[src/rtl/wash_cycle_controller.sv]
// Washing-machine sequencer: runs a stored preset through FILL, WASH, RINSE and SPIN.
// Phase lengths are counted in time units of TICK_DIV clock cycles.
module wash_cycle_controller #(
  parameter int TICK_DIV = 4
) (
  input  logic       clk,
  input  logic       rst_n,
  input  logic       start,
  input  logic [1:0] mode,
  input  logic       pause,
  input  logic       abort,
  output logic [1:0] preset_sel,
  input  logic [4:0] wash_in,
  input  logic [4:0] rinse_in,
  input  logic [4:0] spin_in,
  input  logic [4:0] cloth_in,
  output logic [2:0] phase,
  output logic [4:0] remaining,
  output logic       valve_open,
  output logic       motor_on,
  output logic       motor_fast,
  output logic       drain_open,
  output logic       busy,
  output logic       done
);

  typedef enum logic [2:0] {
    IDLE  = 3'd0,
    LOAD  = 3'd1,
    FILL  = 3'd2,
    WASH  = 3'd3,
    RINSE = 3'd4,
    SPIN  = 3'd5,
    DONE  = 3'd6,
    BAD   = 3'd7
  } phase_t;

  localparam logic [7:0] PRE_MAX = 8'(TICK_DIV - 1);

  phase_t     state, next_state;
  logic [7:0] prescaler;
  logic [4:0] rem_q;
  logic [4:0] wash_q, rinse_q, spin_q;
  logic       timed, kill, advance;
  logic [4:0] next_dur;

  assign timed   = (state == FILL) || (state == WASH) || (state == RINSE) || (state == SPIN);
  assign kill    = (abort && (state != IDLE)) || (state == BAD);
  assign advance = timed && !pause && (rem_q == 5'd0);

  always_ff @(posedge clk or negedge rst_n) begin
    if (!rst_n) state <= IDLE;
    else        state <= next_state;
  end

  always_comb begin
    next_state = state;
    case (state)
      IDLE:    if (start) next_state = LOAD;
      LOAD:    next_state = FILL;
      FILL:    if (advance) next_state = WASH;
      WASH:    if (advance) next_state = RINSE;
      RINSE:   if (advance) next_state = SPIN;
      SPIN:    if (advance) next_state = DONE;
      DONE:    next_state = IDLE;
      default: next_state = IDLE;
    endcase
    if (kill) next_state = IDLE;
  end

  // Duration to load when the current timed phase hands over to the next one.
  always_comb begin
    next_dur = 5'd0;
    case (state)
      FILL:    next_dur = wash_q;
      WASH:    next_dur = rinse_q;
      RINSE:   next_dur = spin_q;
      default: next_dur = 5'd0;
    endcase
  end

  // FILL's duration goes straight into remaining at LOAD, so it needs no separate copy.
  always_ff @(posedge clk or negedge rst_n) begin
    if (!rst_n) begin
      preset_sel <= 2'd0;
      rem_q      <= 5'd0;
      prescaler  <= 8'd0;
      wash_q     <= 5'd0;
      rinse_q    <= 5'd0;
      spin_q     <= 5'd0;
    end else if (kill) begin
      rem_q     <= 5'd0;
      prescaler <= 8'd0;
    end else if (state == IDLE) begin
      if (start) preset_sel <= mode;
    end else if (state == LOAD) begin
      wash_q    <= wash_in;
      rinse_q   <= rinse_in;
      spin_q    <= spin_in;
      rem_q     <= cloth_in;
      prescaler <= 8'd0;
    end else if (timed && !pause) begin
      if (rem_q == 5'd0) begin
        rem_q     <= next_dur;
        prescaler <= 8'd0;
      end else if (prescaler == PRE_MAX) begin
        prescaler <= 8'd0;
        rem_q     <= rem_q - 5'd1;
      end else begin
        prescaler <= prescaler + 8'd1;
      end
    end
  end

  always_comb begin
    phase      = state;
    remaining  = timed ? rem_q : 5'd0;
    valve_open = (state == FILL) || (state == RINSE);
    motor_on   = (state == WASH) || (state == RINSE);
    motor_fast = (state == SPIN);
    drain_open = (state == SPIN);
    busy       = (state != IDLE);
    done       = (state == DONE);
  end

endmodule

[config.mk]
export PLATFORM = asap7
export DESIGN_NAME = wash_cycle_controller
export DESIGN_NICKNAME = d
export VERILOG_FILES = /design/src/rtl/wash_cycle_controller.sv
export SDC_FILE = /design/constraint.sdc
export NUM_CORES = 1
export LEC_CHECK = 0
export BUFFER_PORTS_ARGS = -buffer_cell BUFx4_ASAP7_75t_R
export CAP_MARGIN = 10
export CORE_ASPECT_RATIO = 0.9
export CORE_MARGIN = 1.5
export CORE_UTILIZATION = 36
export CORNER = BC
export DETAILED_ROUTE_END_ITERATION = 8
export GPL_ROUTABILITY_DRIVEN = 0
export MAX_ROUTING_LAYER = M5
export SYNTH_ARGS = -nofsm -noshare
export SYNTH_HDL_FRONTEND = slang
export SYNTH_SLANG_ARGS = --single-unit
export TNS_END_PERCENT = 100
[constraint.sdc]
# times in ps, capacitances in fF
create_clock -name clk -period 240 [get_ports clk]
set_input_delay 36 -clock clk [delete_from_list [all_inputs] [get_ports clk]]
set_output_delay 36 -clock clk [all_outputs]
set_load 5 [all_outputs]
Yosys cells after proc, flatten, opt, wreduce, memory -nomap -nowiden
Cells that the tools add are included.
{"block": "op_classes", "n_bitwise": 2, "n_addsub": 2, "n_eq_ne": 14, "mux": 21, "n_reduce_logical": 20}
{"op": "8-bit 2-to-1 mux", "n": 6}
{"op": "5-bit 2-to-1 mux", "n": 7}
{"op": "3-bit 2-to-1 mux", "n": 6}
{"op": "3-bit case mux with 6 select lines", "n": 1}
{"op": "5-bit case mux with 3 select lines", "n": 1}
{"op": "3-bit equality test (second input constant)", "n": 4}
{"op": "3-bit != test (second input constant)", "n": 4}
{"op": "3-bit AND reduction", "n": 3}
{"op": "8-bit by 1-bit adder with 8-bit output (second input constant)", "n": 1}
{"op": "8-bit by 2-bit equality test with 1-bit output (second input constant)", "n": 1}
{"op": "3-bit by 2-bit equality test with 1-bit output (second input constant)", "n": 2}
{"op": "1-bit logical OR", "n": 6}
{"op": "3-bit nonzero test", "n": 2}
{"op": "5-bit logical NOT", "n": 1}
{"op": "5-bit AND reduction", "n": 1}
{"op": "5-bit by 1-bit subtractor with 5-bit output (second input constant)", "n": 1}
{"op": "4-bit nonzero test", "n": 1}
{"op": "3-bit by 1-bit equality test with 1-bit output (second input constant)", "n": 1}
{"op": "1-bit logical AND", "n": 3}
{"op": "3-bit logical NOT", "n": 1}
{"op": "3-bit by 1-bit != test with 1-bit output (second input constant)", "n": 1}
{"op": "2-bit != test (second input constant)", "n": 1}
{"op": "1-bit NOT", "n": 2}
{"op": "2-bit AND reduction", "n": 1}
{"op": "1-bit logical NOT", "n": 1}
{"block": "totals", "inputBits": 27, "register_bits": 33, "out_inout_bits": 16}

Depth between registers and ports, before layout
Gate-level depths: netlist (run 1).
{"block": "logic_depth", "ltp_word": 9, "mapped_depth": 7, "depth_no_buf": 5}

Worst setup path before layout (run 1)
No wires, ideal clock.
{"block": "synth_path", "kind": "register -> register", "from": "register state[1], in the netlist phase[1]", "to": "register prescaler[4]", "path_slack_ps": 40.3, "setup_ps": 14.7, "synth_period_minus_slack_ps": 199.7, "t_arrival_ps": 185.0, "stages_incl_launch_ff": 8, "n_path_buf": 2, "required_time_ps": 225.3, "cell_sequence": "DFFASRHQNx1 > BUFx4f > AND2x2 > AO21x1 > AO22x1 > BUFx3 > OAI21x1 > AND3x4"}
{"block": "synth_via", "elab_chain_cells": 7, "elab_cells_between_ends": 20, "classes_between": "7 x eq/ne; 3 x mux; 10 x reduce/logical"}
{"item": "from (decl)", "line": "40", "rtl": "phase_t state, next_state;"}
{"item": "from (signal assigned)", "line": "53", "rtl": "else state <= next_state;"}
{"item": "3-bit by 2-bit equality test with 1-bit output", "line": "47", "rtl": "assign timed = (state == FILL) || (state == WASH) || (state == RINSE) || (state == SPIN);"}
{"item": "1-bit logical OR (3 in a row)", "line": "47"}
{"item": "1-bit logical AND", "line": "102", "rtl": "end else if (timed && !pause) begin"}
{"item": "3-bit nonzero test (no source line)"}
{"item": "2-bit AND reduction (no source line)"}
{"item": "to (signal assigned)", "line": "110", "rtl": "prescaler <= prescaler + 8'd1;"}
{"item": "to (decl)", "line": "41", "rtl": "logic [7:0] prescaler;"}
Parallel ways exist; a longest one is shown, timed or not. The select of a mux whose other input is x is not followed.
A chain may end at the register's enable or synchronous reset.

Worst setup path after layout (run 1)
{"block": "layout_path", "from": "register state[2], in the netlist phase[2]", "to": "output port motor_on"}
{"block": "layout_via", "elab_chain_cells": 2, "elab_cells_between_ends": 3, "classes_between": "2 x eq/ne; 1 x reduce/logical"}
{"item": "3-bit by 2-bit equality test with 1-bit output or 3-bit equality test (tied branches)", "line": "119", "rtl": "motor_on = (state == WASH) || (state == RINSE);"}
{"item": "1-bit logical OR *", "line": "119"}
{"item": "to (decl)", "line": "20", "rtl": "output logic motor_on,"}
Every way passes the cells marked *; elsewhere a longest branch is shown, timed or not.

==> impl_metrics.csv, run 1 <==
group,metric,value,unit
job,maxCapViolCount,0,
power_and_ir_drop,clkPwrFrac,8.8,%
finish,antennaDiodeCount,0,
setup_path,cp-end-kind,"output pin",
power_and_ir_drop,combPwrFrac,63.4,%
routing,ant_nets,0,
die,chipWidth,12.63,um
logic_synthesis,synthCells,216,
die,dieArea,147.2,sq um
global_routing,grt_first_pass_wirelength,987,um
setup_path,crit_required,204,ps
sta,finalSetupTns,0,ps
clock_network,clockBufferDepth,2,
setup_path,worstSetupPathType,"register to output pin",
placed_design,port-buffer-count,42,
sta,final.setup_skew,3.203,ps
logic_synthesis,synth_comb_area_leader,"simple AND/OR/NAND/NOR gates",
clock_network,path_clk_slew,22,ps
sta,fmax,4334,MHz
global_routing,grt_max_degree,34,
logic_synthesis,synth_xor_area_share,0.5342,%
finish,nNetsFinal,318,
logic_synthesis,ys_seq_area_share,41.67,%
die,die_h,11.66,um
logic_synthesis,yosys_warnings,1,
logic_synthesis,synthArstFlopShare,100.0,%
sta,finalSetupViolCount,0,
setup_path,cp_max_fo,9,
clock_network,root_buffer,"BUFx2",
logic_synthesis,avgSynthCellArea,0.1390,sq um
die,pin_count,43,
sta,post-route-min-period,230.7,ps
setup_path,crit_chain,"BUFx3 > AND2x2 > AO21x1 > BUFx4",
sta,max_slew_margin,73.90,%
die,start_util,37.31,%
clock_network,hold_buffers,0,
routing,dr.pass1.iters,3,
power_and_ir_drop,peakVddDrop,0.007640,V
logic_synthesis,synth_fa_ha_area_share,0,%
routing,drt-initial-drc-count,65,
global_routing,grt_overflow,0,
clock_network,cts_tree,"done",
outcome,status,"finished clean",
setup_path,cp_top_family,"flip-flops",
power_and_ir_drop,seqPwrFrac,27.8,%
logic_synthesis,synth-seq-cells,33,
setup_path,crit_path_start_kind,"register",
logic_synthesis,synth_simple_gate_area_share,25.40,%
die,core_area,80.45,sq um
sta,finalMaxSlewViolations,0,
power_and_ir_drop,cellPowerDensity,36120,nW/um^2
die,row_count,31,
clock_network,clock_latency,38,ps
placed_design,dp.final_hpwl,459.9,um
routing,vias,2176,
sta,rsz0062_at_grt,"false",
global_routing,gr-usage-all-layers,6.728,%
routing,vias_per_cell,6.164,
sta,final-hold-violation-count,0,
sta,tightest_slew,83.54,ps
finish,mostFrequentLayoutCells,"BUFx4 (42), DFFASRHQNx1 (33), TIEHIx1 (33)",
routing,drc,0,
clock_network,cts.repair.resized,0,
finish,mostFrequentLayoutCell,"BUFx4",
setup_path,cp_slowest_cell,"DFFASRHQNx1",
logic_synthesis,synth-compound-area-share,24.92,%
logic_synthesis,ys.flop_type,"DFFASRHQNx1",
worst_hold_path,hold_class,"input port to asynchronous set/reset pin",
setup_path,arrival,195,ps
sta,period_share,96.13,%
clock_network,numCtsBuffers,5,
clock_network,cts_max_level,2,
logic_synthesis,syn-cell-area,30.02,sq um
routing,wl_per_cell,1.731,um
clock_network,clock-sinks,33,
finish,drive_gt1_share,40.55,%
power_and_ir_drop,p_leak,19.60,nW
setup_path,cp.buffers_inverters,2,
finish,syn2layout_area_growth,25.21,%
power_and_ir_drop,p_int,0.0007642,W
power_and_ir_drop,power.switching,0.0005933,W
logic_synthesis,synth_cell_types,37,
sta,whs,5.127,ps
routing,drt_wl_total,611,um
power_and_ir_drop,switching_share,43.70,%
setup_path,crit_path_max_incr_delay,70,ps
clock_network,cts_setup_buffers,0,
global_routing,grt_pass1_vias,1969,
-- layout make-up --
type	instances	area, sq um
Fill cell	455	42.87
Multi-Input combinational cell	149	15.27
Sequential cell	33	12.51
Timing Repair Buffer	51	5.132
Tap cell	62	1.808
Tie cell	33	1.443
Inverter	18	0.8165
Clock buffer	7	0.6124
-- path summary, 6_finish.rpt --
| check | from | end | slack (ps) | cells after the start |
|---|---|---|---|---|
| worst max-delay path | phase[2] | motor_on | 9 | 4 |
| worst min-delay path | rst_n | wash_q[1] | 5 | 1 |
| worst max register to register | phase[1] | prescaler[4] | 16 | 5 |
| worst min register to register | spin_q[2] | spin_q[2] | 48 | 2 |
| max in group asynchronous | rst_n | phase[2] | 216 | 1 |
| min in group clk | mode[0] | preset_sel[0] | 14 | 2 |
-- cell usage after synthesis, drive strengths merged (2+ instances only) --
cell type / number / area (sq um)
AND4: 2 / 0.2187
OR4: 2 / 0.2187
NOR2: 13 / 1.137
AOI21: 2 / 0.2333
OA33: 2 / 0.2916
OR5: 3 / 0.3499
NAND2: 23 / 2.070
AO21: 12 / 1.050
AO32: 2 / 0.2333
AO22: 5 / 0.6998
OR3: 8 / 0.6998
OAI22: 3 / 0.4374
BUF: 15 / 1.385
INV: 18 / 0.8165
AND3: 11 / 1.094
OA21: 19 / 1.939
OR2: 6 / 0.5249
DFFASRHQN: 33 / 12.51
OA211: 8 / 0.9331
AND2: 13 / 1.196
OAI21: 11 / 1.283
-- cells by family (layout without fill, tap and decap cells) --
logic type	after synthesis	count (layout)
AOI/OAI and AO/OA	66	66
xor gates and xnor gates	1	1
buffers and inverters	33	76
DFF	33	33
other	1	33
and+or+nand+nor	82	82
-- through the flow --
| stage | instances | power, W | setup WS, ps | instance area, sq um | util, % |
|---|---|---|---|---|---|
| final | 353 | 0.001358 | 9.289 | 37.59 | 46.72 |
| after global placement | 346 | 0.001243 | 21.70 | 36.97 | 45.96 |
| after detailed placement | 346 | 0.001246 | 19.26 | 36.97 | 45.96 |
| after CTS | 353 | 0.001363 | 8.362 | 37.59 | 46.72 |
| after global routing | 353 | 0.001411 | 2.619 | 37.59 | 46.72 |
| after floorplan | 248 | 0.001120 | 40.33 | 31.42 | - |
-- power groups by stage --
stage	registers, W	logic (W)	clock network (W)
floorplan	0.000369	0.000751	0
CTS	0.000378	0.000864	0.000121
global placement	0.000384	0.000859	0
detailed placement	0.000384	0.000862	0
global route	0.000384	0.000899	0.000128
finish	0.000377	0.000860	0.000120
-- per-layer routing --
| layer | routed length (um) | vias to the layer above | part of all wire [%] | track usage [%] |
|---|---|---|---|---|
| M1 | - | 862 | - | - |
| M2 | 271 | 1163 | 44 | 13.06 |
| M3 | 263 | 130 | 43 | 8.910 |
| M4 | 53 | 21 | 8.7 | 2.019 |
| M5 | 22 | 0 | 3.6 | 1.395 |
| M6 | 0 | 0 | 0 | - |
| M7 | 0 | - | 0 | - |
-- sequential cells by signal, summed over array words and instances, names as in the netlist --
name        count
rem_q           5
phase           3
spin_q          5
wash_q          5
prescaler       8
rinse_q         5
preset_sel      2
No activity file was read; power rests on OpenSTA's default activity.
==> run 2: changes to the inputs <==
--- a/config.mk
+++ b/config.mk
@@ -14,6 +14,8 @@
 export DETAILED_ROUTE_END_ITERATION = 8
 export GPL_ROUTABILITY_DRIVEN = 0
 export MAX_ROUTING_LAYER = M5
+export PLACE_DENSITY = 0.64
+export SLEW_MARGIN = 20
 export SYNTH_ARGS = -nofsm -noshare
 export SYNTH_HDL_FRONTEND = slang
 export SYNTH_SLANG_ARGS = --single-unit
==> impl_metrics.csv, run 2 (synthesis results as in run 1) <==
group,metric,value,unit
power_and_ir_drop,cellPowerDensity,36000,nW/um^2
clock_network,cts.repair.resized,0,
global_routing,grt_first_pass_wirelength,982,um
die,core_area,80.45,sq um
routing,dr.pass1.iters,4,
finish,multi_input_area,15.27,sq um
clock_network,cts_tree,"done",
job,maxCapViolCount,0,
die,dieArea,147.2,sq um
setup_path,crit_required,264,ps
clock_network,numCtsBuffers,5,
setup_path,cp-end-kind,"register",
clock_network,cts_setup_buffers,0,
routing,drc,0,
routing,drt_wl_total,597,um
sta,tightest_slew,87.25,ps
routing,drt-initial-drc-count,45,
clock_network,hold_buffers,0,
finish,nNetsFinal,319,
sta,max_slew_margin,72.73,%
global_routing,grt_pass1_vias,2042,
clock_network,path_clk_slew,22,ps
routing,wl_per_cell,1.686,um
die,die_h,11.66,um
setup_path,worstSetupPathType,"register to register",
setup_path,crit_path_start_kind,"register",
finish,drive_gt1_share,40.75,%
clock_network,clock-sinks,33,
sta,finalSetupTns,0,ps
sta,final-hold-violation-count,0,
routing,ant_nets,0,
routing,vias_per_cell,6.119,
clock_network,clockBufferDepth,2,
routing,vias,2166,
finish,largest-register,"prescaler",
placed_design,port-buffer-count,42,
clock_network,cts_max_level,2,
setup_path,arrival,250,ps
setup_path,worstReg2RegStart,"phase[0]",
die,start_util,37.31,%
global_routing,gr-usage-all-layers,6.576,%
finish,seq_area,12.51,sq um
sta,finalSetupViolCount,0,
sta,rsz0062_at_grt,"false",
sta,post-route-min-period,225.5,ps
global_routing,grt_max_degree,34,
clock_network,clock_latency,37,ps
die,pin_count,43,
sta,period_share,93.95,%
die,chipWidth,12.63,um
finish,mostFrequentLayoutCells,"BUFx4 (42), DFFASRHQNx1 (33), TIEHIx1 (33)",
finish,n_fill_cell,436,
finish,syn2layout_area_growth,25.50,%
finish,largest_reg_flops,8,
sta,fmax,4435,MHz
global_routing,grt_overflow,0,
worst_hold_path,hold_class,"input port to asynchronous set/reset pin",
finish,final_util,46.83,%
power_and_ir_drop,p_leak,19.75,nW
setup_path,cp_max_fo,13,
sta,finalMaxSlewViolations,0,
die,row_count,31,
finish,mostFrequentLayoutCell,"BUFx4",
clock_network,root_buffer,"BUFx2",
finish,antennaDiodeCount,0,
sta,final.setup_skew,2.741,ps
placed_design,dp.final_hpwl,456.1,um
outcome,status,"finished clean",
setup_path,critPathLaunch,"phase[0]",
power_and_ir_drop,peakVddDrop,0.007108,V
==> run 2: power by group <==
group,switching (W),internal (W)
combinational,0.000452,0.000409
clock,0.0000663,0.0000520
sequential,0.0000727,0.000304
==> run 2: area by class of cell <==
cell class              count  area share, %
clock buffers               7          1.625
flip-flops and latches     33          33.20
tie cells                  33          3.831
inverters                  18          2.167
multi-input cells         149          40.52
well taps                  62          4.799
repair buffers             52          13.85
==> run 2: worst paths after layout <==
| kind | to | slack, ps | cells after the start |
|---|---|---|---|
| setup / recovery | prescaler[4] | 15 | 5 |
| hold / removal | wash_q[0] | 3 | 1 |
| setup reg to reg | prescaler[4] | 15 | 5 |
| hold reg to reg | spin_q[0] | 48 | 2 |
| max in group asynchronous | phase[2] | 214 | 1 |
| min in group clk | preset_sel[1] | 15 | 2 |
==> run 2: worst max-delay path, cell delays in order (launching register included) <==
cell and delay (ps):
DFFASRHQNx1 66, AND2x2 25, AO31x2 21, AO22x1 48, OR2x2 29, AND3x4 19
==> run 2: per-stage QoR <==
stage | total power (W) | worst slack, ps | hold slack, ps | cells | cell area, sq um
finish | 0.001356 | 14.53 | 2.539 | 354 | 37.67
global route | 0.001411 | 7.785 | 2.003 | 354 | 37.67
CTS | 0.001363 | 14.58 | 7.122 | 354 | 37.67
detailed placement | 0.001246 | 19.56 | 47.34 | 347 | 37.06
global placement | 0.001241 | 23.38 | 47.59 | 347 | 37.06
floorplan | 0.001120 | 40.33 | 19.10 | 248 | 31.42
==> run 2: routing by layer <==
layer,wire [um],GRT usage [%],up-vias
M4,47,1.886,22
M7,0,-,-
M5,22,1.563,0
M6,0,-,0
M2,269,12.83,1169
M3,257,8.580,111
M1,-,-,864
==> run 3: changes to the inputs <==
--- a/config.mk
+++ b/config.mk
@@ -9,12 +9,12 @@
 export CAP_MARGIN = 10
 export CORE_ASPECT_RATIO = 0.9
 export CORE_MARGIN = 1.5
-export CORE_UTILIZATION = 36
+export CORE_UTILIZATION = 56
 export CORNER = BC
 export DETAILED_ROUTE_END_ITERATION = 8
 export GPL_ROUTABILITY_DRIVEN = 0
 export MAX_ROUTING_LAYER = M5
-export PLACE_DENSITY = 0.64
+export PLACE_DENSITY = 0.88
 export SLEW_MARGIN = 20
 export SYNTH_ARGS = -nofsm -noshare
 export SYNTH_HDL_FRONTEND = slang
==> impl_metrics.csv, run 3 (synthesis results as in run 1) <==
group,metric,value,unit
die,die_h,9.945,um
clock_network,cts_setup_buffers,0,
die,core_area,51.76,sq um
setup_path,worstReg2RegStart,"phase[1]",
setup_path,worstSetupPathType,"register to register",
setup_path,cp_slowest_cell,"DFFASRHQNx1",
global_routing,grt_pass1_vias,2058,
setup_path,critPathLaunch,"phase[1]",
routing,vias,2197,
placed_design,dp.final_hpwl,446.2,um
finish,drive_gt1_share,41.75,%
routing,ant_nets,0,
finish,mostFrequentLayoutCells,"BUFx4 (42), DFFASRHQNx1 (33), TIEHIx1 (33)",
sta,period_share,96.79,%
sta,fin_ws,7.701,ps
clock_network,numCtsBuffers,5,
sta,rsz0062_at_grt,"false",
power_and_ir_drop,peakVddDrop,0.008138,V
setup_path,crit_chain,"BUFx3 > AND2x2 > AO31x2 > AO22x1 > OR2x2 > AND3x4",
placed_design,dp_slack,16.58,ps
die,pin_count,43,
power_and_ir_drop,cellPowerDensity,36570,nW/um^2
setup_path,crit_required,265,ps
sta,finalSetupTns,0,ps
setup_path,reg2reg_to,"prescaler[4]",
worst_hold_path,hold_class,"input port to asynchronous set/reset pin",
die,row_count,25,
clock_network,clockBufferDepth,2,
sta,finalSetupViolCount,0,
sta,tightest_slew,87.95,ps
finish,antennaDiodeCount,0,
sta,max_slew_margin,72.52,%
clock_network,clock_latency,38,ps
clock_network,clock-sinks,33,
finish,instances_no_fill,347,
finish,largest_reg_flops,8,
setup_path,cp.buffers_inverters,1,
routing,drt-initial-drc-count,44,
placed_design,dp.cells,335,
routing,drt_wl_total,571,um
routing,vias_per_cell,6.331,
clock_network,cts_tree,"done",
clock_network,cts.repair.resized,0,
die,chipWidth,10.72,um
sta,fmax,4305,MHz
clock_network,cts_max_level,2,
finish,nNetsFinal,323,
sta,post-route-min-period,232.3,ps
setup_path,crit_path_max_incr_delay,59,ps
clock_network,hold_buffers,0,
global_routing,grt_max_degree,34,
setup_path,regToRegSetupSlack,8,ps
clock_network,path_clk_slew,22,ps
clock_network,root_buffer,"BUFx2",
finish,largest-register,"prescaler",
setup_path,arrival,257,ps
sta,finalMaxSlewViolations,0,
global_routing,grt_first_pass_wirelength,940,um
finish,final_area,37.69,sq um
setup_path,path_depth,6,
routing,dr.pass1.iters,3,
global_routing,grt_overflow,0,
setup_path,cp_max_fo,13,
setup_path,worst-r2r-cell-count,6,
sta,final-hold-violation-count,0,
setup_path,cp-end-kind,"register",
die,start_util,58.00,%
die,dieArea,106.6,sq um
setup_path,cp_top_family,"compound AO/OA/AOI/OAI gates",
global_routing,gr-usage-all-layers,8.895,%
placed_design,port-buffer-count,42,
placed_design,place_area,36.65,sq um
sta,final.setup_skew,3.045,ps
finish,syn2layout_area_growth,25.55,%
setup_path,crit_path_start_kind,"register",
routing,wl_per_cell,1.646,um
routing,drc,0,
power_and_ir_drop,p_leak,20.10,nW
finish,mostFrequentLayoutCell,"BUFx4",
setup_path,endpoint,"prescaler[4]",
finish,final_util,72.82,%
job,maxCapViolCount,0,
outcome,status,"finished clean",
## run 3: cell count changes in the layout (fill, tap and decap cells not counted)
cell    before  now
BUFx3        9   14
INVx3        0    1
BUFx6f       1    0
## run 3: how the worst min path moves through the flow
stage,startpoint,end,slack (ps),cells past startpoint
3_5_place_dp,rst_n,preset_sel[0],48,1
6_report,rst_n,preset_sel[1],7,1
4_1_cts,rst_n,preset_sel[0],6,1
2_1_floorplan,rst_n,phase[0],19,0
3_3_place_gp,spin_q[2],spin_q[2],47,2
5_1_grt,rst_n,rem_q[4],5,1
## run 3: worst reg2reg max path: cells and delay by family (launching register included)
family / cells / stage delay (ps)
buffers and inverters: 1 / 21
DFF: 1 / 59
and+or+nand+nor: 3 / 72
AOI/OAI and AO/OA: 2 / 69
## run 3: power by group
group / total (W) / switching, W / internal [W]
clock: 0.000125 / 0.0000704 / 0.0000542
sequential: 0.000378 / 0.0000737 / 0.000304
combinational: 0.000876 / 0.000453 / 0.000423
total: 0.00138 / 0.000597 / 0.000781
## run 3: per-layer routing
layer / track usage (%) / wire length (um) / up-vias
M7: - / 0 / -
M6: - / 0 / 0
M5: 2.478 / 24 / 0
M4: 2.087 / 51 / 25
M3: 12.83 / 274 / 130
M2: 16.10 / 221 / 1169
M1: - / - / 873
## run 3: per-stage QoR
step	total power, W	hold WS, ps
3_5_place_dp	0.001241	47.82
5_1_grt	0.001430	5.066
4_1_cts	0.001362	6.295
6_report	0.001378	7.079
3_3_place_gp	0.001230	47.37
2_1_floorplan	0.001120	19.10
## run 3: final cells by class
class	instances	area [sq um]
clock inverters	1	0.07290
clock buffers	7	0.6124
inverters	18	0.8165
tie cells	33	1.443
repair buffers	56	5.511
flip-flops and latches	33	12.51
multi-input cells	149	15.27
well taps	50	1.458
fillers	263	14.07
